This design was run with a modified .lib file in place of the original IHP SG13G2 PDK's. Gate delays, capacitances and power were changed (see the excerpt below), so these are not the results of the original IHP SG13G2. The PDK's .lef, .gds and wire RC files are unchanged.

===== config.mk =====
export PLATFORM = ihp-sg13g2
export DESIGN_NAME = oled_seq_ctrl
export DESIGN_NICKNAME = d
export VERILOG_FILES = /design/src/rtl/oled_pkg.sv /design/src/rtl/flex_counter.sv /design/src/rtl/oled_seq_ctrl.sv
export SDC_FILE = /design/constraint.sdc
export NUM_CORES = 1
export LEC_CHECK = 0
export BUFFER_PORTS_ARGS = -buffer_cell sg13g2_buf_2
export CAP_MARGIN = 10
export CORE_UTILIZATION = 60
export DETAILED_ROUTE_END_ITERATION = 16
export GPL_ROUTABILITY_DRIVEN = 0
export LIB_FILES = /design/modified/sg13g2_stdcell_typ_1p20V_25C.lib
export MAX_ROUTING_LAYER = Metal4
export PLACE_DENSITY_LB_ADDON = 0.15
export SLEW_MARGIN = 20
export SYNTH_ARGS = -nofsm -noshare
export SYNTH_HDL_FRONTEND = slang
export SYNTH_SLANG_ARGS = --single-unit

===== constraint.sdc =====
create_clock -name i_clk -period 3.9 [get_ports i_clk]
set_clock_uncertainty 0.2 [all_clocks]
set_input_delay 0.195 -clock i_clk [delete_from_list [all_inputs] [get_ports i_clk]]
set_output_delay 0.195 -clock i_clk [all_outputs]
set_load 0.03 [all_outputs]

===== src/rtl/oled_pkg.sv =====
// Shared constants, FSM encodings and the power-on init table for the OLED sequencer.
package oled_pkg;

    localparam logic [1:0] OP_FILL     = 2'b00;
    localparam logic [1:0] OP_OFF      = 2'b01;
    localparam logic [1:0] OP_ON       = 2'b10;
    localparam logic [1:0] OP_CONTRAST = 2'b11;

    localparam logic [7:0] CTRL_CMD  = 8'h00;
    localparam logic [7:0] CTRL_DATA = 8'h40;

    localparam int INIT_LEN = 25;
    localparam int WIN_LEN  = 7;

    typedef enum logic [2:0] {
        ST_RST_LOW,
        ST_RST_WAIT,
        ST_INIT,
        ST_IDLE,
        ST_SET_WIN,
        ST_FILL,
        ST_SIMPLE,
        ST_ERROR
    } state_t;

    // Sub-steps of every I2C write: present first byte, pulse start, stream bytes.
    typedef enum logic [1:0] {
        PH_LOAD,
        PH_START,
        PH_RUN
    } phase_t;

    function automatic logic [7:0] init_byte(input int pages, input logic [7:0] idx);
        logic [7:0] b;
        case (idx)
            8'd0:    b = 8'hAE;
            8'd1:    b = 8'hD5;
            8'd2:    b = 8'h80;
            8'd3:    b = 8'hA8;
            8'd4:    b = 8'(pages * 8 - 1);
            8'd5:    b = 8'hD3;
            8'd6:    b = 8'h00;
            8'd7:    b = 8'h40;
            8'd8:    b = 8'h8D;
            8'd9:    b = 8'h14;
            8'd10:   b = 8'h20;
            8'd11:   b = 8'h00;
            8'd12:   b = 8'hA1;
            8'd13:   b = 8'hC8;
            8'd14:   b = 8'hDA;
            8'd15:   b = (pages == 8) ? 8'h12 : 8'h02;
            8'd16:   b = 8'h81;
            8'd17:   b = 8'hCF;
            8'd18:   b = 8'hD9;
            8'd19:   b = 8'hF1;
            8'd20:   b = 8'hDB;
            8'd21:   b = 8'h40;
            8'd22:   b = 8'hA4;
            8'd23:   b = 8'hA6;
            8'd24:   b = 8'hAF;
            default: b = 8'h00;
        endcase
        return b;
    endfunction

endpackage


===== src/rtl/flex_counter.sv =====
// Up-counter with synchronous clear; flags when the count equals the rollover value.
module flex_counter #(
    parameter int W = 4
) (
    input  logic         i_clk,
    input  logic         i_rst_n,
    input  logic         i_clear,
    input  logic         i_count_en,
    input  logic [W-1:0] i_rollover_val,
    output logic         o_rollover
);

    logic [W-1:0] count_q;
    logic [W-1:0] count_d;

    always_comb begin
        count_d = count_q;
        if (i_clear) begin
            count_d = '0;
        end else if (i_count_en) begin
            count_d = count_q + W'(1);
        end
    end

    always_ff @(posedge i_clk) begin
        if (!i_rst_n) begin
            count_q <= '0;
        end else begin
            count_q <= count_d;
        end
    end

    assign o_rollover = (count_q == i_rollover_val);

endmodule


===== src/rtl/oled_seq_ctrl.sv =====
// SSD1306-style OLED sequencer: hardware reset, init table, and user commands
// (fill / on / off / contrast) issued as I2C write transactions.
module oled_seq_ctrl
    import oled_pkg::*;
#(
    parameter int         CLK_FREQ  = 100_000_000,
    parameter int         RST_US    = 10_000,
    parameter int         COLS      = 128,
    parameter int         PAGES     = 8,
    parameter logic [6:0] DEV_ADDR  = 7'h3C,
    parameter int         MAX_CHUNK = 16
) (
    input  logic       i_clk,
    input  logic       i_rst_n,
    input  logic       i_cmd_valid,
    output logic       o_cmd_ready,
    input  logic [1:0] i_cmd_op,
    input  logic [7:0] i_cmd_arg,
    output logic       o_busy,
    output logic       o_init_done,
    output logic       o_error,
    output logic       o_oled_rst,
    output logic [6:0] o_i2c_addr,
    output logic       o_i2c_start,
    output logic [7:0] o_i2c_byte_cnt,
    output logic [7:0] o_i2c_tx_data,
    input  logic       i_i2c_tx_req,
    input  logic       i_i2c_done,
    input  logic       i_i2c_nack
);

    localparam int RST_CYCLES = CLK_FREQ / 1_000_000 * RST_US;
    localparam int RW         = (RST_CYCLES > 1) ? $clog2(RST_CYCLES) : 1;
    localparam int TOTAL      = COLS * PAGES;
    localparam int SW         = $clog2(TOTAL + 1);

    state_t       state_q, state_d;
    phase_t       phase_q, phase_d;
    logic [7:0]   idx_q, idx_d;
    logic [7:0]   tx_data_q, tx_data_d;
    logic [7:0]   byte_cnt_q, byte_cnt_d;
    logic [1:0]   op_q, op_d;
    logic [7:0]   arg_q, arg_d;
    logic [SW-1:0] sent_q, sent_d;
    logic         init_done_q, init_done_d;
    logic         cnt_en;
    logic         cnt_clr;
    logic         rst_term;
    logic         txn_state;

    flex_counter #(
        .W (RW)
    ) u_rst_timer (
        .i_clk          (i_clk),
        .i_rst_n        (i_rst_n),
        .i_clear        (cnt_clr),
        .i_count_en     (cnt_en),
        .i_rollover_val (RW'(RST_CYCLES - 1)),
        .o_rollover     (rst_term)
    );

    function automatic logic [7:0] seq_byte(input state_t st, input logic [1:0] op,
                                            input logic [7:0] arg, input logic [7:0] idx);
        logic [7:0] b;
        b = CTRL_CMD;
        case (st)
            ST_INIT:    b = (idx == 8'd0) ? CTRL_CMD : init_byte(PAGES, idx - 8'd1);
            ST_SET_WIN: begin
                case (idx)
                    8'd1:    b = 8'h21;
                    8'd3:    b = 8'(COLS - 1);
                    8'd4:    b = 8'h22;
                    8'd6:    b = 8'(PAGES - 1);
                    default: b = 8'h00;
                endcase
            end
            ST_FILL:    b = (idx == 8'd0) ? CTRL_DATA : arg;
            ST_SIMPLE: begin
                if (idx != 8'd0) begin
                    case (op)
                        OP_OFF:  b = 8'hAE;
                        OP_ON:   b = 8'hAF;
                        default: b = (idx == 8'd1) ? 8'h81 : arg;
                    endcase
                end
            end
            default:    b = CTRL_CMD;
        endcase
        return b;
    endfunction

    // Byte count of a data transaction: control byte plus up to MAX_CHUNK pattern bytes.
    function automatic logic [7:0] chunk_cnt(input int remaining);
        int c;
        c = (remaining > MAX_CHUNK) ? MAX_CHUNK : remaining;
        return 8'(c + 1);
    endfunction

    assign txn_state = (state_q == ST_INIT) || (state_q == ST_SET_WIN) ||
                       (state_q == ST_FILL) || (state_q == ST_SIMPLE);

    always_comb begin
        int next_sent;
        state_d     = state_q;
        phase_d     = phase_q;
        idx_d       = idx_q;
        tx_data_d   = tx_data_q;
        byte_cnt_d  = byte_cnt_q;
        op_d        = op_q;
        arg_d       = arg_q;
        sent_d      = sent_q;
        init_done_d = init_done_q;
        cnt_en      = 1'b0;
        cnt_clr     = 1'b0;
        next_sent   = int'(sent_q) + int'(byte_cnt_q) - 1;

        case (state_q)
            ST_RST_LOW: begin
                cnt_en = 1'b1;
                if (rst_term) begin
                    cnt_clr = 1'b1;
                    state_d = ST_RST_WAIT;
                end
            end
            ST_RST_WAIT: begin
                cnt_en = 1'b1;
                if (rst_term) begin
                    cnt_clr    = 1'b1;
                    state_d    = ST_INIT;
                    phase_d    = PH_LOAD;
                    idx_d      = '0;
                    tx_data_d  = CTRL_CMD;
                    byte_cnt_d = 8'(INIT_LEN + 1);
                end
            end
            ST_IDLE: begin
                if (i_cmd_valid) begin
                    op_d      = i_cmd_op;
                    arg_d     = i_cmd_arg;
                    phase_d   = PH_LOAD;
                    idx_d     = '0;
                    tx_data_d = CTRL_CMD;
                    if (i_cmd_op == OP_FILL) begin
                        state_d    = ST_SET_WIN;
                        byte_cnt_d = 8'(WIN_LEN);
                    end else begin
                        state_d    = ST_SIMPLE;
                        byte_cnt_d = (i_cmd_op == OP_CONTRAST) ? 8'd3 : 8'd2;
                    end
                end
            end
            ST_ERROR: begin
                state_d = ST_ERROR;
            end
            default: begin
                case (phase_q)
                    PH_LOAD:  phase_d = PH_START;
                    PH_START: phase_d = PH_RUN;
                    default: begin
                        // NACK takes priority over a coincident done.
                        if (i_i2c_nack) begin
                            state_d = ST_ERROR;
                        end else if (i_i2c_done) begin
                            phase_d = PH_LOAD;
                            idx_d   = '0;
                            case (state_q)
                                ST_INIT: begin
                                    init_done_d = 1'b1;
                                    state_d     = ST_IDLE;
                                end
                                ST_SET_WIN: begin
                                    state_d    = ST_FILL;
                                    tx_data_d  = CTRL_DATA;
                                    sent_d     = '0;
                                    byte_cnt_d = chunk_cnt(TOTAL);
                                end
                                ST_FILL: begin
                                    if (next_sent >= TOTAL) begin
                                        state_d = ST_IDLE;
                                    end else begin
                                        sent_d     = SW'(next_sent);
                                        tx_data_d  = CTRL_DATA;
                                        byte_cnt_d = chunk_cnt(TOTAL - next_sent);
                                    end
                                end
                                default: state_d = ST_IDLE;
                            endcase
                        end else if (i_i2c_tx_req) begin
                            idx_d     = idx_q + 8'd1;
                            tx_data_d = seq_byte(state_q, op_q, arg_q, idx_q + 8'd1);
                        end
                    end
                endcase
            end
        endcase
    end

    always_ff @(posedge i_clk) begin
        if (!i_rst_n) begin
            state_q     <= ST_RST_LOW;
            phase_q     <= PH_LOAD;
            idx_q       <= '0;
            tx_data_q   <= '0;
            byte_cnt_q  <= '0;
            op_q        <= '0;
            arg_q       <= '0;
            sent_q      <= '0;
            init_done_q <= 1'b0;
        end else begin
            state_q     <= state_d;
            phase_q     <= phase_d;
            idx_q       <= idx_d;
            tx_data_q   <= tx_data_d;
            byte_cnt_q  <= byte_cnt_d;
            op_q        <= op_d;
            arg_q       <= arg_d;
            sent_q      <= sent_d;
            init_done_q <= init_done_d;
        end
    end

    assign o_oled_rst     = (state_q != ST_RST_LOW);
    assign o_i2c_start    = txn_state && (phase_q == PH_START);
    assign o_cmd_ready    = (state_q == ST_IDLE);
    assign o_busy         = (state_q != ST_IDLE) && (state_q != ST_ERROR);
    assign o_error        = (state_q == ST_ERROR);
    assign o_init_done    = init_done_q;
    assign o_i2c_addr     = DEV_ADDR;
    assign o_i2c_byte_cnt = byte_cnt_q;
    assign o_i2c_tx_data  = tx_data_q;

endmodule


===== ihp-sg13g2_excerpts/config.mk =====
# Excerpt of ihp-sg13g2/config.mk
# A value set with ?= is a default, which the design's own settings replace.
export DONT_USE_CELLS += \
sg13g2_lgcp_1 \
sg13g2_sighold \
sg13g2_slgcp_1 \
sg13g2_dfrbp_2
export CORE_MARGIN ?= 17.5
export PLACE_DENSITY ?= 0.65
export MIN_ROUTING_LAYER    ?= Metal2
export MAX_ROUTING_LAYER    ?= Metal5

===== ihp-sg13g2_excerpts/tech.lef =====
# Excerpt of ihp-sg13g2/lef/sg13g2_tech.lef
LAYER Metal1
  TYPE ROUTING ;
  DIRECTION HORIZONTAL ;
  PITCH 0.42 ;
  WIDTH 0.16 ;
END Metal1
LAYER Metal2
  TYPE ROUTING ;
  DIRECTION VERTICAL ;
  PITCH 0.48 ;
  WIDTH 0.20 ;
END Metal2
LAYER Metal3
  TYPE ROUTING ;
  DIRECTION HORIZONTAL ;
  PITCH 0.42 ;
  WIDTH 0.20 ;
END Metal3
LAYER Metal4
  TYPE ROUTING ;
  DIRECTION VERTICAL ;
  PITCH 0.48 ;
  WIDTH 0.20 ;
END Metal4
LAYER Metal5
  TYPE ROUTING ;
  DIRECTION HORIZONTAL ;
  PITCH 0.42 ;
  WIDTH 0.20 ;
END Metal5
# Excerpt of ihp-sg13g2/lef/sg13g2_stdcell.lef
SITE CoreSite
  CLASS CORE ;
  SIZE 0.48 BY 3.78 ;
END CoreSite

===== ihp-sg13g2_excerpts/setRC.tcl =====
# Excerpt of ihp-sg13g2/setRC.tcl
# kohm/um and pF/um, for estimates until the routed wires are extracted.
set_layer_rc -layer Metal2 -resistance 2.53519E-03 -capacitance 1.69121E-04
set_layer_rc -layer Metal3 -resistance 1.54329E-03 -capacitance 1.82832E-04
set_layer_rc -layer Metal4 -resistance 6.31424E-04 -capacitance 1.66454E-04
set_layer_rc -layer Metal5 -resistance 6.84051E-04 -capacitance 8.57431E-05
set_wire_rc -signal -resistance 2.07259E-03 -capacitance 1.73072E-04
set_wire_rc -clock -resistance 2.48603E-03 -capacitance 1.44812E-04

===== ihp-sg13g2_excerpts/modified/cells.lib =====
/* modified .lib: these are not the original PDK's values */
/* Excerpt of the modified library that the flow read. Cells: for some kinds of gate, the type with
   the most total area after synthesis of run 1. Some cells of the worst setup path after layout of
   run 1 are included. Some of that path's arcs have their delay table, with only the index points
   near the path's slews and loads. Of an arc's conditions, only those that set its delay on the
   path are kept. Further tables are examples, with their first few index points only. Everything
   else is left out. */
/* /design/modified/sg13g2_stdcell_typ_1p20V_25C.lib (modified) */
library (sg13g2_stdcell_typ_1p20V_25C) {
  delay_model : table_lookup;
  capacitive_load_unit (1,pf);
  leakage_power_unit : "1pW";
  time_unit : "1ns";
  voltage_unit : "1V";
  input_threshold_pct_fall : 50;
  input_threshold_pct_rise : 50;
  nom_voltage : 1.2;
  output_threshold_pct_fall : 50;
  output_threshold_pct_rise : 50;
  slew_lower_threshold_pct_fall : 20;
  slew_lower_threshold_pct_rise : 20;
  slew_upper_threshold_pct_fall : 80;
  slew_upper_threshold_pct_rise : 80;
  power_lut_template (POWER_7x7ds1) {
    variable_1 : input_transition_time;
    variable_2 : total_output_net_capacitance;
  }
  lu_table_template (TIMING_DELAY_7x7ds1) {
    variable_1 : input_net_transition;
    variable_2 : total_output_net_capacitance;
  }
  power_lut_template (passive_POWER_7x1ds1) {
    variable_1 : input_transition_time;
  }
  cell (sg13g2_a21oi_1) {
    area : 9.072;
    cell_leakage_power : 116.767;
    pin (Y) {
      direction : "output";
      function : "!((A1*A2)+B1)";
      timing () {
        related_pin : "A1";
        timing_sense : negative_unate;
        timing_type : combinational;
        cell_rise (TIMING_DELAY_7x7ds1) {
          index_1 ("0.0186, 0.0966, 0.174");
          index_2 ("0.001, 0.0234");
          values ( \
            "0.0426883, 0.16262", \
            "0.0661095, 0.192157", \
            "0.0789303, 0.216991" \
          );
        }
      }
    }
    pin (A1) {
      direction : "input";
      capacitance : 0.00325503;
    }
    pin (A2) {
      direction : "input";
      capacitance : 0.00329345;
    }
    pin (B1) {
      direction : "input";
      capacitance : 0.00310855;
    }
  }
  cell (sg13g2_and2_1) {
    area : 9.072;
    cell_leakage_power : 115.592;
    pin (X) {
      direction : "output";
      function : "(A*B)";
    }
    pin (A) {
      direction : "input";
      capacitance : 0.00266969;
    }
    pin (B) {
      direction : "input";
      capacitance : 0.00266293;
    }
  }
  cell (sg13g2_and4_2) {
    area : 16.3296;
    pin (X) {
      direction : "output";
      function : "(A*B*C*D)";
      timing () {
        related_pin : "B";
        timing_sense : positive_unate;
        timing_type : combinational;
        cell_rise (TIMING_DELAY_7x7ds1) {
          index_1 ("0.174, 0.3294");
          index_2 ("0.001, 0.0468");
          values ( \
            "0.268452, 0.395174", \
            "0.322187, 0.452838" \
          );
        }
      }
      timing () {
        related_pin : "D";
        timing_sense : positive_unate;
        timing_type : combinational;
        cell_rise (TIMING_DELAY_7x7ds1) {
          index_1 ("0.174, 0.3294");
          index_2 ("0.001, 0.0468, 0.078");
          values ( \
            "0.275073, 0.401229, 0.46127", \
            "0.318568, 0.447955, 0.508573" \
          );
        }
      }
    }
    pin (A) {
      direction : "input";
      capacitance : 0.00249235;
    }
    pin (B) {
      direction : "input";
      capacitance : 0.00261721;
    }
    pin (C) {
      direction : "input";
      capacitance : 0.00261491;
    }
    pin (D) {
      direction : "input";
      capacitance : 0.00262196;
    }
  }
  cell (sg13g2_buf_1) {
    area : 7.2576;
    cell_leakage_power : 174.301;
    pin (X) {
      direction : "output";
      function : "A";
      timing () {
        related_pin : "A";
        timing_sense : positive_unate;
        timing_type : combinational;
        cell_rise (TIMING_DELAY_7x7ds1) {
          index_1 ("0.0186, 0.0966");
          index_2 ("0.001, 0.0234, 0.039");
          values ( \
            "0.0675932, 0.156828, 0.216092", \
            "0.112845, 0.20295, 0.26231" \
          );
        }
      }
    }
    pin (A) {
      direction : "input";
      capacitance : 0.00210495;
    }
  }
  cell (sg13g2_dfrbpq_1) {
    area : 48.9888;
    cell_leakage_power : 428.833;
    pin (Q) {
      direction : "output";
      function : "IQ";
      timing () {
        related_pin : "CLK";
        timing_sense : non_unate;
        timing_type : rising_edge;
        cell_fall (TIMING_DELAY_7x7ds1) {
          index_1 ("0.0186, 0.0966");
          index_2 ("0.0234, 0.039");
          values ( \
            "0.2844, 0.331474", \
            "0.33572, 0.38298" \
          );
        }
      }
    }
    pin (CLK) {
      direction : "input";
      capacitance : 0.0025758;
      internal_power () {
        rise_power (passive_POWER_7x1ds1) {
          index_1 ("0.0186, 0.0966");
          values ( \
            "0.0113782, 0.0109803" \
          );
        }
      }
    }
    pin (D) {
      direction : "input";
      capacitance : 0.00132025;
    }
    pin (RESET_B) {
      direction : "input";
      capacitance : 0.00473059;
    }
    ff (IQ,IQN) {
      clear : "RESET_B'";
      clocked_on : "CLK";
      next_state : "D";
    }
  }
  cell (sg13g2_inv_1) {
    area : 5.4432;
    cell_leakage_power : 63.6332;
    pin (Y) {
      direction : "output";
      function : "!(A)";
      timing () {
        related_pin : "A";
        timing_sense : negative_unate;
        timing_type : combinational;
        cell_rise (TIMING_DELAY_7x7ds1) {
          index_1 ("0.0186, 0.0966, 0.174");
          index_2 ("0.001, 0.0234, 0.039");
          values ( \
            "0.0310527, 0.128194, 0.193487", \
            "0.0601484, 0.192342, 0.260236", \
            "0.0746835, 0.243155, 0.318968" \
          );
        }
      }
    }
    pin (A) {
      direction : "input";
      capacitance : 0.00243733;
    }
  }
  cell (sg13g2_mux2_1) {
    area : 18.144;
    cell_leakage_power : 327.631;
    pin (X) {
      direction : "output";
      function : "(!S*A0)+(S*A1)";
      timing () {
        related_pin : "A0";
        timing_sense : positive_unate;
        timing_type : combinational;
        cell_rise (TIMING_DELAY_7x7ds1) {
          index_1 ("0.0186, 0.0966");
          index_2 ("0.001, 0.0234");
          values ( \
            "0.0730967, 0.138437", \
            "0.105955, 0.171603" \
          );
        }
      }
    }
    pin (A0) {
      direction : "input";
      capacitance : 0.00308641;
    }
    pin (A1) {
      direction : "input";
      capacitance : 0.00320192;
    }
    pin (S) {
      direction : "input";
      capacitance : 0.00560584;
    }
  }
  cell (sg13g2_nand2_1) {
    area : 7.2576;
    cell_leakage_power : 66.6214;
    pin (Y) {
      direction : "output";
      function : "!(A*B)";
    }
    pin (A) {
      direction : "input";
      capacitance : 0.00265506;
    }
    pin (B) {
      direction : "input";
      capacitance : 0.00273987;
    }
  }
  cell (sg13g2_nand4_1) {
    area : 10.8864;
    pin (Y) {
      direction : "output";
      function : "!(A*B*C*D)";
      timing () {
        related_pin : "D";
        timing_sense : negative_unate;
        timing_type : combinational;
        cell_fall (TIMING_DELAY_7x7ds1) {
          index_1 ("0.0186, 0.0966");
          index_2 ("0.001, 0.0234");
          values ( \
            "0.108673, 0.341766", \
            "0.14252, 0.37988" \
          );
        }
      }
    }
    pin (A) {
      direction : "input";
      capacitance : 0.00264135;
    }
    pin (B) {
      direction : "input";
      capacitance : 0.00276951;
    }
    pin (C) {
      direction : "input";
      capacitance : 0.00278674;
    }
    pin (D) {
      direction : "input";
      capacitance : 0.00275939;
    }
  }
  cell (sg13g2_nor2_1) {
    area : 7.2576;
    cell_leakage_power : 84.582;
    pin (Y) {
      direction : "output";
      function : "!(A+B)";
      timing () {
        related_pin : "B";
        timing_sense : negative_unate;
        timing_type : combinational;
        cell_fall (TIMING_DELAY_7x7ds1) {
          index_1 ("0.0186, 0.0966, 0.174");
          index_2 ("0.001, 0.0234");
          values ( \
            "0.0309336, 0.103974", \
            "0.0609071, 0.168891", \
            "0.0769065, 0.217361" \
          );
        }
      }
      internal_power () {
        related_pin : "B";
        rise_power (POWER_7x7ds1) {
          index_1 ("0.0186, 0.0966");
          index_2 ("0.001, 0.0234, 0.039");
          values ( \
            "0.00283408, 0.00336417, 0.00336735", \
            "0.00272824, 0.0030428, 0.00308786" \
          );
        }
      }
    }
    pin (A) {
      direction : "input";
      capacitance : 0.00297987;
    }
    pin (B) {
      direction : "input";
      capacitance : 0.00286068;
    }
  }
  cell (sg13g2_o21ai_1) {
    area : 9.072;
    cell_leakage_power : 108.91;
    pin (Y) {
      direction : "output";
      function : "!((A1+A2)*B1)";
      timing () {
        related_pin : "A1";
        timing_sense : negative_unate;
        timing_type : combinational;
        cell_rise (TIMING_DELAY_7x7ds1) {
          index_1 ("0.0186, 0.0966, 0.174");
          index_2 ("0.001, 0.0234");
          values ( \
            "0.0668415, 0.223627", \
            "0.0953483, 0.256032", \
            "0.113884, 0.283765" \
          );
        }
      }
      internal_power () {
        related_pin : "B1";
        rise_power (POWER_7x7ds1) {
          index_1 ("0.0186, 0.0966, 0.174");
          index_2 ("0.001, 0.0234");
          values ( \
            "0.00191602, 0.00249704", \
            "0.0017425, 0.00223001", \
            "0.00191025, 0.00206635" \
          );
        }
      }
    }
    pin (A1) {
      direction : "input";
      capacitance : 0.00397843;
    }
    pin (A2) {
      direction : "input";
      capacitance : 0.00394191;
    }
    pin (B1) {
      direction : "input";
      capacitance : 0.00378736;
    }
  }
  cell (sg13g2_or2_1) {
    area : 9.072;
    cell_leakage_power : 130.98;
    pin (X) {
      direction : "output";
      function : "(A+B)";
      timing () {
        related_pin : "A";
        timing_sense : positive_unate;
        timing_type : combinational;
        cell_rise (TIMING_DELAY_7x7ds1) {
          index_1 ("0.0186, 0.0966, 0.174");
          index_2 ("0.001, 0.0234");
          values ( \
            "0.0479117, 0.10399", \
            "0.0795008, 0.136024", \
            "0.0998725, 0.157134" \
          );
        }
      }
    }
    pin (A) {
      direction : "input";
      capacitance : 0.00288844;
    }
    pin (B) {
      direction : "input";
      capacitance : 0.00268763;
    }
  }
  cell (sg13g2_tiehi) {
    area : 7.2576;
    cell_leakage_power : 72.002;
    pin (L_HI) {
      direction : "output";
      function : "1";
    }
  }
  cell (sg13g2_xnor2_1) {
    area : 14.5152;
    cell_leakage_power : 223.982;
    pin (Y) {
      direction : "output";
      function : "!(A^B)";
      timing () {
        related_pin : "B";
        timing_sense : positive_unate;
        timing_type : combinational;
        when : "A";
        cell_rise (TIMING_DELAY_7x7ds1) {
          index_1 ("0.0966, 0.174, 0.3294");
          index_2 ("0.001, 0.0234");
          values ( \
            "0.0882913, 0.148423", \
            "0.107078, 0.167996", \
            "0.133613, 0.196728" \
          );
        }
      }
    }
    pin (A) {
      direction : "input";
      capacitance : 0.0053407;
    }
    pin (B) {
      direction : "input";
      capacitance : 0.00483389;
    }
  }
}

(results with the modified .lib)
## Yosys cells after proc, flatten, opt, wreduce, memory -nomap -nowiden

Memories as Yosys holds them, arrays and structs flattened.
Index checks and enable logic that the tools add are counted.
W data, S select, Z words.

- Add/subtract/negate cells: 7
- Order comparisons: 2
- Equality and inequality tests: 30
- Muxes and demuxes: 54
- Bitwise gates (word level): 5
- Reductions and logical operators: 31

Operators by type and width:

| operator | count |
|---|---|
| $mux W8 | 23 |
| $pmux W8 S3 | 3 |
| $pmux W8 S2 | 3 |
| $pmux W8 S4 | 1 |
| $pmux W7 S4 | 1 |
| $mux W3 | 8 |
| $pmux W11 S2 | 1 |
| $add A20 B1 Y20 const B | 1 |
| $eq A20 B20 Y1 const B | 1 |
| $reduce_and A6 Y1 | 3 |
| $eq A8 B3 Y1 const B | 2 |
| $reduce_and A8 Y1 | 2 |
| $gt A14 B6 Y1 const B | 1 |
| $sub A12 B13 Y14 const A | 1 |
| $ge A13 B12 Y1 const B | 1 |
| $sub A12 B1 Y13 const B | 1 |
| $add A11 B8 Y12 | 1 |
| $eq A3 B3 Y1 const B | 4 |
| $pmux W3 S4 | 1 |
| $mux W11 | 1 |
| $mux W2 | 5 |
| $ne A5 B2 Y1 const B | 2 |
| $reduce_and A5 Y1 | 2 |
| $add A8 B1 Y8 const B | 1 |
| 35 further kinds | 59 |

- Bits in registers: 71
- ROM bits: 256
- Bits of input ports: 16
- Memories: 1

Memories:

| memory | words | width | read ports | clocked after memory_dff | wr ports | line | source |
|---|---|---|---|---|---|---|---|
| (no name shown) | 32 | 8 | 1 | 0 | 0 | oled_pkg.sv:35 | `case (idx)` |

## Longest topological paths before layout

Gate-level depths: netlist of run 1.

- Word-level depth: 12
- Gate-level depth with buffers: 12
- Gate-level depth less buffers: 9

## Modules after synthesis

Synthesis of run 1 repeated with hierarchy kept, for this count alone.

- Cells, all modules: 741
- Area, all modules: 10036.1 um2

Modules (own cells, without submodules):

| module | instances | cells an instance | area each (um2) | seq. area each (um2) |
|---|---|---|---|---|
| oled_seq_ctrl | 1 | 604 | 7784.4 | 2498.4 |
| flex_counter | 1 | 137 | 2251.7 | 979.8 |

## Worst setup path before layout of run 1

OpenSTA, ideal clock, no wires.

- Kind: flip-flop to flip-flop
- From: register byte_cnt_q[2], in the netlist o_i2c_byte_cnt[2]
- To: register state_q[0]
- Library setup time: 199 ps
- Arrival time: 2166 ps
- Required time: 3501 ps
- Path slack: 1334 ps
- Cell stages (with the launch flop): 12
- Period minus slack after synthesis: 2566 ps
- Cells stage by stage: dfrbpq_1 -> buf_8 -> xor2_1 -> buf_4 -> o21ai_1 -> and3_1 -> a221oi_1 -> o21ai_1 -> a21oi_2 -> a221oi_1 -> nor2_2 -> nor4_2

- Cells in the longest elaborated chain, start to end: 5

Ends and longest elaborated chain:

| element | line | source |
|---|---|---|
| start, declared | oled_seq_ctrl.sv:41 | `logic [7:0] byte_cnt_q, byte_cnt_d;` |
| start signal, assigned | oled_seq_ctrl.sv:214 | `byte_cnt_q <= byte_cnt_d;` |
| $add A11 B8 Y12 | oled_seq_ctrl.sv:115 | `next_sent = int'(sent_q) + int'(byte_cnt_q) - 1;` |
| $sub A12 B1 Y13 | oled_seq_ctrl.sv:115 |  |
| $ge A13 B12 Y1 | oled_seq_ctrl.sv:178 | `if (next_sent >= TOTAL) begin` |
| $ne A7 B4 Y1 (no source line) | - |  |
| $reduce_and A6 Y1 (no source line) | - |  |
| end signal, assigned | oled_seq_ctrl.sv:210 | `state_q <= state_d;` |
| end, declared | oled_seq_ctrl.sv:37 | `state_t state_q, state_d;` |

Every way passes these cells.
A chain may end at the register's enable or synchronous reset.

## Worst setup path in the final report of run 1

- From: register state_q[1]
- To: register u_rst_timer.count_q[17]

- Cells in the longest elaborated chain, start to end: 4
- Elaborated cells between the ends (all ways): 6

Ends and longest elaborated chain:

| element | line | source |
|---|---|---|
| $eq A3 B1 Y1 or $logic_not A3 Y1 (tied branches) | oled_seq_ctrl.sv:117 | `case (state_q)` |
| $reduce_or A2 Y1 (no source line) (*) | - |  |
| $mux W1 | - |  |
| $reduce_or A2 Y1 (no source line) | - |  |
| end signal, assigned | flex_counter.sv:29 | `count_q <= count_d;` |
| end, declared | flex_counter.sv:13 | `logic [W-1:0] count_q;` |

Every way passes the cells marked *; elsewhere a longest branch is shown, timed or not.

## Use of the excerpt's cells after synthesis of run 1

Cells by type:

| cell type | count | total area (um2) |
|---|---|---|
| dfrbpq_1 | 71 | 3478.2 |
| o21ai_1 | 64 | 580.6 |
| nor2_1 | 73 | 529.8 |
| a21oi_1 | 57 | 517.1 |
| xnor2_1 | 33 | 479.0 |
| nand2_1 | 63 | 457.2 |
| buf_1 | 50 | 362.9 |
| and2_1 | 27 | 244.9 |
| mux2_1 | 8 | 145.2 |
| inv_1 | 23 | 125.2 |
| or2_1 | 12 | 108.9 |
| nand4_1 | 7 | 76.2 |
| and4_2 | 2 | 32.7 |
| tiehi | 1 | 7.3 |
| other types (21) | 189 | 2147.5 |
| total | 680 | 9292.6 |

## Slew, load and delay along the final worst setup path of run 1

Extracted parasitics: loads include the wires, and delays are computed at the effective capacitance, not at the whole load.

- Kind: flip-flop to flip-flop
- Clock arrival at the launching flip-flop: 0.4538 ns

Arc by arc:

| cell type | pins | edges | wire delay to the input (ns) | slew at the input (ns) | output load (pF) | arc delay (ns) | output arrival (ns) |
|---|---|---|---|---|---|---|---|
| dfrbpq_1 | CLK to Q | rise to fall | 0.0000 | 0.0487 | 0.0337 | 0.3352 | 0.7890 |
| nor2_2 | B to Y | fall to rise | 0.0001 | 0.1476 | 0.0303 | 0.2448 | 1.0340 |
| and4_2 | B to X | rise to rise | 0.0004 | 0.2151 | 0.0187 | 0.3320 | 1.3664 |
| nand4_1 | D to Y | rise to fall | 0.0001 | 0.0918 | 0.0141 | 0.2790 | 1.6455 |
| nor2_2 | B to Y | fall to rise | 0.0002 | 0.2546 | 0.0174 | 0.2164 | 1.8621 |
| and4_2 | D to X | rise to rise | 0.0001 | 0.1811 | 0.0172 | 0.3215 | 2.1838 |
| nand4_1 | D to Y | rise to fall | 0.0002 | 0.0858 | 0.0230 | 0.3703 | 2.5543 |
| nor2_1 | B to Y | fall to rise | 0.0002 | 0.3660 | 0.0088 | 0.2326 | 2.7871 |
| xnor2_1 | B to Y | rise to rise | 0.0001 | 0.1970 | 0.0051 | 0.1222 | 2.9094 |
| nor2_1 | B to Y | rise to fall | 0.0000 | 0.0862 | 0.0025 | 0.0637 | 2.9731 |

- Arrival time: 2.9731 ns
- Required time: 3.9876 ns
- Path slack: 1.0145 ns

(results with the modified .lib)
==> impl_metrics.env, run 1 <==
export IMPL_ys_warnings_count=1
export IMPL_fp_dieH_um=159
export IMPL_end_kind="flop"
export IMPL_critical_path_max_stage_delay_ps=370
export IMPL_cts_tree="built"
export IMPL_placeableCoreArea_um2=15000
export IMPL_cts_buffers=17
export IMPL_h_tree_depth=4
export IMPL_critPathSlowestCell="nand4_1"
export IMPL_yosysSeqAreaShare_pct=37.4
export IMPL_grt_usage_pct=13.6
export IMPL_metal4WireLength_um=938
export IMPL_clkPwrFrac_pct=37.4
export IMPL_finalMaxSlewViolations=0
export IMPL_dieArea_um2=25400
export IMPL_clk_latency_ps=460
export IMPL_post_cts_resized=0
export IMPL_synthTopCellsByArea="dfrbpq_1, o21ai_1, nor2_1, a21oi_1, xnor2_1"
export IMPL_grt_first_pass_wirelength_um=29800
export IMPL_crit_type="flop to flop"
export IMPL_synthToLayoutAreaGrowth_pct=14.1
export IMPL_power_switching_mw=0.228
export IMPL_setup_tns_ps=0
export IMPL_min_period_ps=2890
export IMPL_grt_pass1_vias=4885
export IMPL_vias=4952
export IMPL_metal3_usage_pct=14.5
export IMPL_sw_frac_of_total_pct=13.4
export IMPL_wirelength_um=18000
export IMPL_antenna_found_initial=0
export IMPL_overflow=0
export IMPL_grt_use_metal4_pct=0.497
export IMPL_fin_nets=818
export IMPL_layoutNonFillerInstCount=809
export IMPL_drive_above_1_share_pct=7.79
export IMPL_crit_path_max_fanout=8
export IMPL_grt_max_degree=17
export IMPL_power_density_nw_per_um2=161
export IMPL_post_synth_top_count_cell="nor2_1"
export IMPL_vias_per_cell=6.12
export IMPL_ys_ff_latch=71
export IMPL_hold_class="input port to flop"
export IMPL_status="finished, violations left"
export IMPL_cp_cell_sequence="nor2_2 > and4_2 > nand4_1 > nor2_2 > and4_2 > nand4_1 > nor2_1 > xnor2_1 > nor2_1"
export IMPL_fin_crit_sh_pct=74.0
export IMPL_cts_sinks=71
export IMPL_fin_area_um2=10600
export IMPL_placed_cells=769
export IMPL_cts_max_path_buffers=2
export IMPL_fillers=754
export IMPL_relSlewSlack_pct=79.7
export IMPL_holdWs_ps=39.1
export IMPL_arrival_ps=2970
export IMPL_first_iter_violations=325
export IMPL_diodes=0
export IMPL_final_hold_violation_count=0
export IMPL_drc=0
export IMPL_wl_metal3_um=7640
export IMPL_clk_pin_slew_worst_paths_ps=50
export IMPL_placed_cell_area_um2=9930
export IMPL_synth_top_area_share_pct=37.4
export IMPL_routedWlPerCell_um=22.2
export IMPL_synth_distinct_cells=35
export IMPL_hpwl_um=13600
export IMPL_die_w_um=159
export IMPL_netlist_area_um2=9290
export IMPL_intPower_mw=1.47
export IMPL_synth_main_ff_cell="dfrbpq_1"
export IMPL_busiest_layer="Metal2"
export IMPL_ir_drop_mv=2.73
export IMPL_fanout_violations=1
export IMPL_start_util_pct=62.0
export IMPL_detail_route_antenna_nets=0
export IMPL_pin_count=45
export IMPL_critical_path_required_ps=3990
export IMPL_syn_inst=680
export IMPL_critPathBufInv=0
export IMPL_cp_top_family="simple AND/OR/NAND/NOR gates"
export IMPL_dr_pass1_iters=5
export IMPL_max_cap_viol_count=0
export IMPL_synthTopCellsByCount="nor2_1, dfrbpq_1, o21ai_1"
export IMPL_rsz0062_at_grt="no"
export IMPL_cp_start_kind="flop"
export IMPL_io_buffers=37
export IMPL_power_share_combinational_pct=3.0
export IMPL_violations="max-fanout violations"
export IMPL_leakagePower_nw=374
export IMPL_avgSynthCellArea_um2=13.7
export IMPL_taps=0
export IMPL_clock_fmax_mhz=347
export IMPL_wl_metal2_um=9370
export IMPL_root_buffer="buf_4"
export IMPL_yosysTopAreaCell="dfrbpq_1"
export IMPL_worst_pin_slew_ps=510
export IMPL_seq_power_share_pct=59.6
export IMPL_use_metal2_pct=25.5
export IMPL_setup_viol=0
export IMPL_utilization_pct=70.8
export IMPL_core_rowCount=32
-- logic make-up (layout without fill, tap and decap cells) --
kind of cell    after synthesis  after routing  share of synthesized area (%)
compound gates              177            177                           19.4
xor+xnor                     44             44                           6.87
buf+inv                      84            137                           6.91
flops                        71             71                           37.4
mux                           8              8                           1.56
other cells                   2             78                          0.156
simple gates                294            294                           27.7
-- metrics by stage --
stage	power, mW	worst slack (ps)
6_report	1.70	1010
5_1_grt	1.76	773
4_1_cts	1.71	1010
3_5_place_dp	1.07	1070
3_3_place_gp	1.07	1300
2_1_floorplan	1.06	1330
-- tightest hold or removal path, cell delays in order --
cell and delay (ps):
buf_2 120, inv_1 90, a21oi_1 90, a21oi_1 90
a21oi_1 60
-- sequential cells by signal, summed over array words and instances, names as in the netlist --
signal               flops
u_rst_timer.count_q     20
op_q                     2
idx_q                    8
arg_q                    8
sent_q                  11
phase_q                  2
state_q                  3
o_init_done              1
o_i2c_tx_data            8
o_i2c_byte_cnt           8
-- layout make-up --
cell class,instances,area [um2],share of cell area (%)
multi-input cells,523,5160,48.7
flip-flops and latches,71,3480,32.8
repair buffers,88,833,7.86
tie cells,78,566,5.34
clock buffers,17,392,3.70
inverters,23,125,1.18
clock inverters,9,49.0,0.462
-- power groups by stage --
| stage | logic, mW | clock network [mW] | registers (mW) |
|---|---|---|---|
| 3_3_place_gp | 0.0386 | 0 | 1.03 |
| 3_5_place_dp | 0.0391 | 0 | 1.03 |
| 2_1_floorplan | 0.0278 | 0 | 1.03 |
| 4_1_cts | 0.0488 | 0.649 | 1.01 |
| 6_report | 0.0513 | 0.637 | 1.01 |
| 5_1_grt | 0.0563 | 0.686 | 1.01 |
-- layout by cell type, fill, tap and decap left out, types with 22 or more instances in the layout --
master	n
xnor2_1	33
a21oi_1	57
inv_1	32
and2_1	27
buf_2	37
nand2b_1	22
buf_1	37
nand2_1	63
nand3_1	25
o21ai_1	64
nor2_1	73
tiehi	75
dfrbpq_1	71
-- worst paths after layout --
check,from,end,slack [ps],cells past startpoint
setup / recovery,state_q[1]$_SDFFE_PN0P_,u_rst_timer.count_q[17]$_SDFFE_PP0P_,1010,9
hold / removal,i_i2c_nack,phase_q[0]$_SDFFE_PN0P_,40,5
setup reg to reg,state_q[1]$_SDFFE_PN0P_,u_rst_timer.count_q[17]$_SDFFE_PP0P_,1010,9
hold reg to reg,o_i2c_tx_data[7]$_SDFFE_PN0P_,o_i2c_tx_data[7]$_SDFFE_PN0P_,180,1
-- per-layer routing --
layer	part of all wire, %	up-vias
Metal2	52	2226
Metal4	5.2	0
Metal3	43	182
Metal1	-	2544
Metal5	0	-
-- timing repair --
action	4_1_cts	5_1_grt
hold buffers	14	0
hold endpoints to repair	19	0
setup buffers	0	0
Note: power is estimated with default switching activity, not from simulation.
==> inputs of run 2 (changes only) <==
Clock period 3.9 ns to 2.98 ns, I/O delays scaled along.
(results with the modified .lib)
==> run 2 against run 1 <==
Compared with the run above: the flow still finishes with violations (max-fanout violations); cell count up 0.62%; sequential power up 32%; fmax up 5.3%; worst setup slack worse by 770 ps; non-clock buffer count up 5; design area up 0.51%; count of clock-buffer cells in the layout unchanged; critical path type unchanged.
==> impl_metrics.env, run 2 (synthesized netlist as in run 1, its figures left out) <==
export IMPL_grt_max_degree=17
export IMPL_cts_buffers=17
export IMPL_setup_viol=0
export IMPL_pin_count=45
export IMPL_wirelength_um=17500
export IMPL_final_cell_mix="tiehi, nor2_1, dfrbpq_1, o21ai_1, nand2_1"
export IMPL_arrival_ps=2800
export IMPL_ir_drop_mv=3.79
export IMPL_reg2reg_to="state_q[0]$_SDFFE_PN0P_"
export IMPL_top_register="u_rst_timer.count_q"
export IMPL_cts_sinks=71
export IMPL_detail_route_antenna_nets=0
export IMPL_die_w_um=159
export IMPL_violations="max-fanout violations"
export IMPL_fillers=724
export IMPL_core_rowCount=32
export IMPL_holdPathEnd="o_i2c_tx_data[3]$_SDFFE_PN0P_"
export IMPL_drive_above_1_share_pct=7.74
export IMPL_holdWs_ps=96.6
export IMPL_worst_slack_ps=240
export IMPL_diodes=0
export IMPL_fin_crit_sh_pct=91.9
export IMPL_routedWlPerCell_um=21.5
export IMPL_utilization_pct=71.1
export IMPL_taps=0
export IMPL_grt_pass1_vias=4891
export IMPL_leakagePower_nw=382
export IMPL_vias_per_cell=6.10
export IMPL_drc=0
export IMPL_min_from="i_i2c_tx_req"
export IMPL_final_common_cell="tiehi"
export IMPL_timing_rr_start="o_i2c_byte_cnt[2]$_SDFFE_PN0P_"
export IMPL_fin_nets=823
export IMPL_vias=4962
export IMPL_crit_path_max_fanout=8
export IMPL_fanout_violations=1
export IMPL_relSlewSlack_pct=77.7
export IMPL_placeableCoreArea_um2=15000
export IMPL_overflow=0
export IMPL_post_place_ws_ps=326
export IMPL_grt_first_pass_wirelength_um=28600
export IMPL_rr_worst_depth=10
export IMPL_antenna_found_initial=0
export IMPL_top_regs="u_rst_timer.count_q: 20 flops, sent_q: 11 flops"
export IMPL_setup_tns_ps=0
export IMPL_dieArea_um2=25400
export IMPL_hpwl_um=13400
export IMPL_layoutNonFillerInstCount=814
export IMPL_largest_register_ffs=20
export IMPL_grt_usage_pct=13.0
export IMPL_post_cts_resized=0
export IMPL_cts_max_path_buffers=2
export IMPL_h_tree_depth=4
export IMPL_rsz0062_at_grt="no"
export IMPL_root_buffer="buf_4"
export IMPL_min_period_ps=2740
export IMPL_fp_dieH_um=159
export IMPL_crit_type="flop to flop"
export IMPL_worst_pin_slew_ps=559
export IMPL_finalMaxSlewViolations=0
export IMPL_cts_tree="built"
export IMPL_max_cap_viol_count=0
export IMPL_cp_start_kind="flop"
export IMPL_synthToLayoutAreaGrowth_pct=14.7
export IMPL_power_density_nw_per_um2=209
export IMPL_end_kind="flop"
export IMPL_start_util_pct=62.0
export IMPL_first_iter_violations=334
export IMPL_placed_cells=772
export IMPL_holdPathStages=5
export IMPL_status="finished, violations left"
export IMPL_dr_pass1_iters=5
export IMPL_clk_pin_slew_worst_paths_ps=50
export IMPL_critical_path_required_ps=3040
export IMPL_clock_fmax_mhz=365
export IMPL_r2r_slack_ps=240
export IMPL_hold_class="input port to flop"
export IMPL_clk_latency_ps=460
export IMPL_final_hold_violation_count=0
export IMPL_io_buffers=37
run 2: critical path: stages (launching register included):
cell	delay, ps
dfrbpq_1	370
xor2_1	120
buf_1	220
nand2_1	150
and3_1	190
a221oi_1	130
o21ai_1	310
a21oi_2	190
a221oi_1	350
nor2_2	120
nor4_2	200
run 2: power breakdown:
part / internal, mW / total [mW] / switching (mW)
clock: 0.576 / 0.838 / 0.261
combinational: 0.0304 / 0.0672 / 0.0366
sequential: 1.33 / 1.33 / 0.00220
run 2: layer usage:
layer,track usage [%],wire length [um],up-vias
Metal4,0.249,726,0
Metal2,23.8,9030,2257
Metal3,14.4,7720,147
Metal5,-,0,-
Metal1,-,-,2558
run 2: repair_timing:
action | CTS | global route
hold buffers | 16 | 0
endpoints found under the hold margin | 25 | 0
setup buffers | 0 | 0
setup endpoints to repair | 0 | 0
run 2: how the worst max path moves through the flow:
stage	from	end	slack (ps)
final	o_i2c_byte_cnt[2]$_SDFFE_PN0P_	state_q[0]$_SDFFE_PN0P_	240
after CTS	o_i2c_byte_cnt[2]$_SDFFE_PN0P_	state_q[0]$_SDFFE_PN0P_	290
after floorplan	o_i2c_byte_cnt[2]$_SDFFE_PN0P_	state_q[0]$_SDFFE_PN0P_	410
after global placement	o_i2c_byte_cnt[2]$_SDFFE_PN0P_	o_i2c_byte_cnt[3]$_SDFFE_PN0P_	420
after detailed placement	o_i2c_byte_cnt[2]$_SDFFE_PN0P_	state_q[0]$_SDFFE_PN0P_	330
after global routing	o_i2c_byte_cnt[2]$_SDFFE_PN0P_	state_q[0]$_SDFFE_PN0P_	60
run 2: cell type report:
type                       count  area [um2]  area share (%)
clock buffer                  17         392            3.68
clock inverter                 9        49.0           0.460
inverter                      23         125            1.17
multi-input combinational    523        5160            48.4
sequential                    71        3480            32.6
tie                           78         566            5.31
timing repair buffer          93         887            8.33
run 2: through the flow:
step	power, mW	area, um2
after global routing	2.30	10700
after global placement	1.40	9950
after floorplan	1.38	9840
after CTS	2.24	10700
after detailed placement	1.40	9950
final	2.23	10700
==> inputs of run 3 (changes only) <==
Settings changed: CORE_UTILIZATION 60 to 29.
(results with the modified .lib)
==> run 3 against run 2 <==
Compared with the run above: via count down 2.2%; critical path depth up 1; count of clock-buffer cells in the layout unchanged; non-clock buffer count up 4; combinational power about the same; largest power group is now clock; sequential share of layout area down 1.1 points; largest cell class unchanged; highest routed layer unchanged; the flow still finishes with violations (max-fanout violations); worst setup slack better by 120 ps; total power up 28%.
==> impl_metrics.env, run 3 (synthesized netlist as in run 1, its figures left out) <==
export IMPL_status="finished, violations left"
export IMPL_violations="max-fanout violations"
export IMPL_critical_path_required_ps=3020
export IMPL_cp_cell_sequence="xor2_1 > buf_2 > nand2_2 > nand2_1 > nor3_1 > nor3_1 > nand3b_1 > o21ai_1 > buf_1 > nand4_1 > a21oi_1"
export IMPL_cpMostUsedCell="nor3_1"
export IMPL_root_buffer="buf_8"
export IMPL_wirelength_um=19600
export IMPL_top_register="u_rst_timer.count_q"
export IMPL_cp_depth=11
export IMPL_largest_register_ffs=20
export IMPL_worst_pin_slew_ps=503
export IMPL_final_cell_mix="tiehi, nor2_1, dfrbpq_1, o21ai_1, nand2_1"
export IMPL_fin_nets=827
export IMPL_cts_sinks=71
export IMPL_timing_rr_start="o_i2c_byte_cnt[2]$_SDFFE_PN0P_"
export IMPL_power_density_nw_per_um2=260
export IMPL_grt_max_degree=17
export IMPL_taps=0
export IMPL_placed_cell_area_um2=9980
export IMPL_hpwl_um=15400
export IMPL_cts_tree="built"
export IMPL_metal4WireLength_um=299
export IMPL_final_hold_violation_count=0
export IMPL_dieArea_um2=45800
export IMPL_final_common_cell="tiehi"
export IMPL_first_iter_violations=232
export IMPL_io_buffers=37
export IMPL_crit_path_max_fanout=8
export IMPL_detail_route_antenna_nets=0
export IMPL_grt_usage_pct=8.21
export IMPL_clk_latency_ps=420
export IMPL_wl_metal3_um=9130
export IMPL_cp_top_family="simple AND/OR/NAND/NOR gates"
export IMPL_leakagePower_nw=1590
export IMPL_relSlewSlack_pct=79.9
export IMPL_min_period_ps=2620
export IMPL_dr_pass1_iters=4
export IMPL_routedWlPerCell_um=24.0
export IMPL_cp_start_kind="flop"
export IMPL_fillers=2060
export IMPL_placeableCoreArea_um2=31000
export IMPL_fin_crit_sh_pct=87.8
export IMPL_start_util_pct=29.9
export IMPL_regArea_um2=3480
export IMPL_antenna_found_initial=0
export IMPL_clk_pin_slew_worst_paths_ps=40
export IMPL_cts_buffers=17
export IMPL_h_tree_depth=4
export IMPL_setup_tns_ps=0
export IMPL_fin_area_um2=11000
export IMPL_arrival_ps=2660
export IMPL_grt_pass1_vias=5081
export IMPL_top_regs="u_rst_timer.count_q: 20 flops, sent_q: 11 flops"
export IMPL_r2r_slack_ps=360
export IMPL_wl_metal2_um=10200
export IMPL_pin_count=45
export IMPL_setup_viol=0
export IMPL_rr_worst_depth=11
export IMPL_reg2reg_to="o_i2c_byte_cnt[2]$_SDFFE_PN0P_"
export IMPL_max_cap_viol_count=0
export IMPL_critPathCapture="o_i2c_byte_cnt[2]$_SDFFE_PN0P_"
export IMPL_ir_drop_mv=4.36
export IMPL_core_rowCount=46
export IMPL_end_kind="flop"
export IMPL_multiInputGateArea_um2=5160
export IMPL_overflow=0
export IMPL_critPathBufInv=2
export IMPL_drive_above_1_share_pct=8.07
export IMPL_die_w_um=214
export IMPL_crit_start="o_i2c_byte_cnt[2]$_SDFFE_PN0P_"
export IMPL_grt_first_pass_wirelength_um=31500
export IMPL_fp_dieH_um=214
export IMPL_cts_max_path_buffers=2
export IMPL_critical_path_max_stage_delay_ps=370
export IMPL_hold_class="input port to flop"
export IMPL_vias=4854
export IMPL_crit_type="flop to flop"
export IMPL_clock_fmax_mhz=382
export IMPL_finalMaxSlewViolations=0
export IMPL_fanout_violations=1
export IMPL_drc=0
export IMPL_vias_per_cell=5.93
export IMPL_rsz0062_at_grt="no"
export IMPL_diodes=0
export IMPL_critPathSlowestCell="dfrbpq_1"
export IMPL_synthToLayoutAreaGrowth_pct=18.6
-- run 3: cell count changes in the layout (fill, tap and decap cells not counted) --
| cell | change |
|---|---|
| nand2_1 | -1 |
| buf_4 | -1 |
| dlygate4sd3_1 | -3 |
| buf_16 | +16 |
| buf_2 | +2 |
| buf_8 | -15 |
| buf_1 | +5 |
| nand2_2 | +1 |
-- run 3: worst min path at each step --
stage	startpoint	to	cells past startpoint
2_1_floorplan	i_cmd_arg[0]	arg_q[0]$_SDFFE_PN0P_	2
3_3_place_gp	o_i2c_tx_data[7]$_SDFFE_PN0P_	o_i2c_tx_data[7]$_SDFFE_PN0P_	1
3_5_place_dp	o_i2c_tx_data[2]$_SDFFE_PN0P_	o_i2c_tx_data[2]$_SDFFE_PN0P_	1
4_1_cts	i_i2c_done	sent_q[2]$_SDFFE_PN0P_	4
5_1_grt	i_i2c_done	sent_q[2]$_SDFFE_PN0P_	4
6_report	i_i2c_done	sent_q[2]$_SDFFE_PN0P_	4
-- run 3: metrics by stage --
step / util [%] / std cells / hold WS, ps / worst slack [ps] / total power, mW
2_1_floorplan: - / 756 / 75.1 / 414 / 1.38
3_3_place_gp: 32.1 / 775 / 167 / 339 / 1.40
3_5_place_dp: 32.1 / 775 / 168 / 262 / 1.40
4_1_cts: 35.4 / 814 / 67.0 / 207 / 2.90
5_1_grt: 35.5 / 818 / 120 / 91.9 / 2.95
6_report: 35.5 / 818 / 87.9 / 364 / 2.86
-- run 3: area by class of cell --
| cell class | instances | share of cell area, % |
|---|---|---|
| clock buffers | 17 | 6.80 |
| clock inverters | 9 | 0.444 |
| flip-flops and latches | 71 | 31.6 |
| tie cells | 78 | 5.14 |
| inverters | 23 | 1.14 |
| multi-input cells | 523 | 46.8 |
| repair buffers | 97 | 8.10 |
-- run 3: worst register-to-register path, stage delays in order (launching register included) --
cell	delay [ps]
dfrbpq_1	370
xor2_1	170
buf_2	210
nand2_2	120
nand2_1	170
nor3_1	120
nor3_1	190
nand3b_1	190
o21ai_1	270
buf_1	180
nand4_1	130
a21oi_1	100
-- run 3: power by group --
part	switching, mW	internal (mW)
clock	0.334	1.13
sequential	0.00212	1.33
combinational	0.0374	0.0295
-- run 3: metal layers --
metal   vias up  GRT usage, %  part of all wire [%]
Metal1     2566             -                     -
Metal2     2222          14.2                    52
Metal3       66          9.90                    47
Metal4        0        0.0193                   1.5
Metal5        -             -                     0
-- run 3: repair_timing --
item | 4_1_cts | 5_1_grt
endpoints found under the setup margin | 0 | 7
hold endpoints to repair | 19 | 0
resized for setup | 0 | 2
hold buffers | 13 | 0
setup buffers | 0 | 4
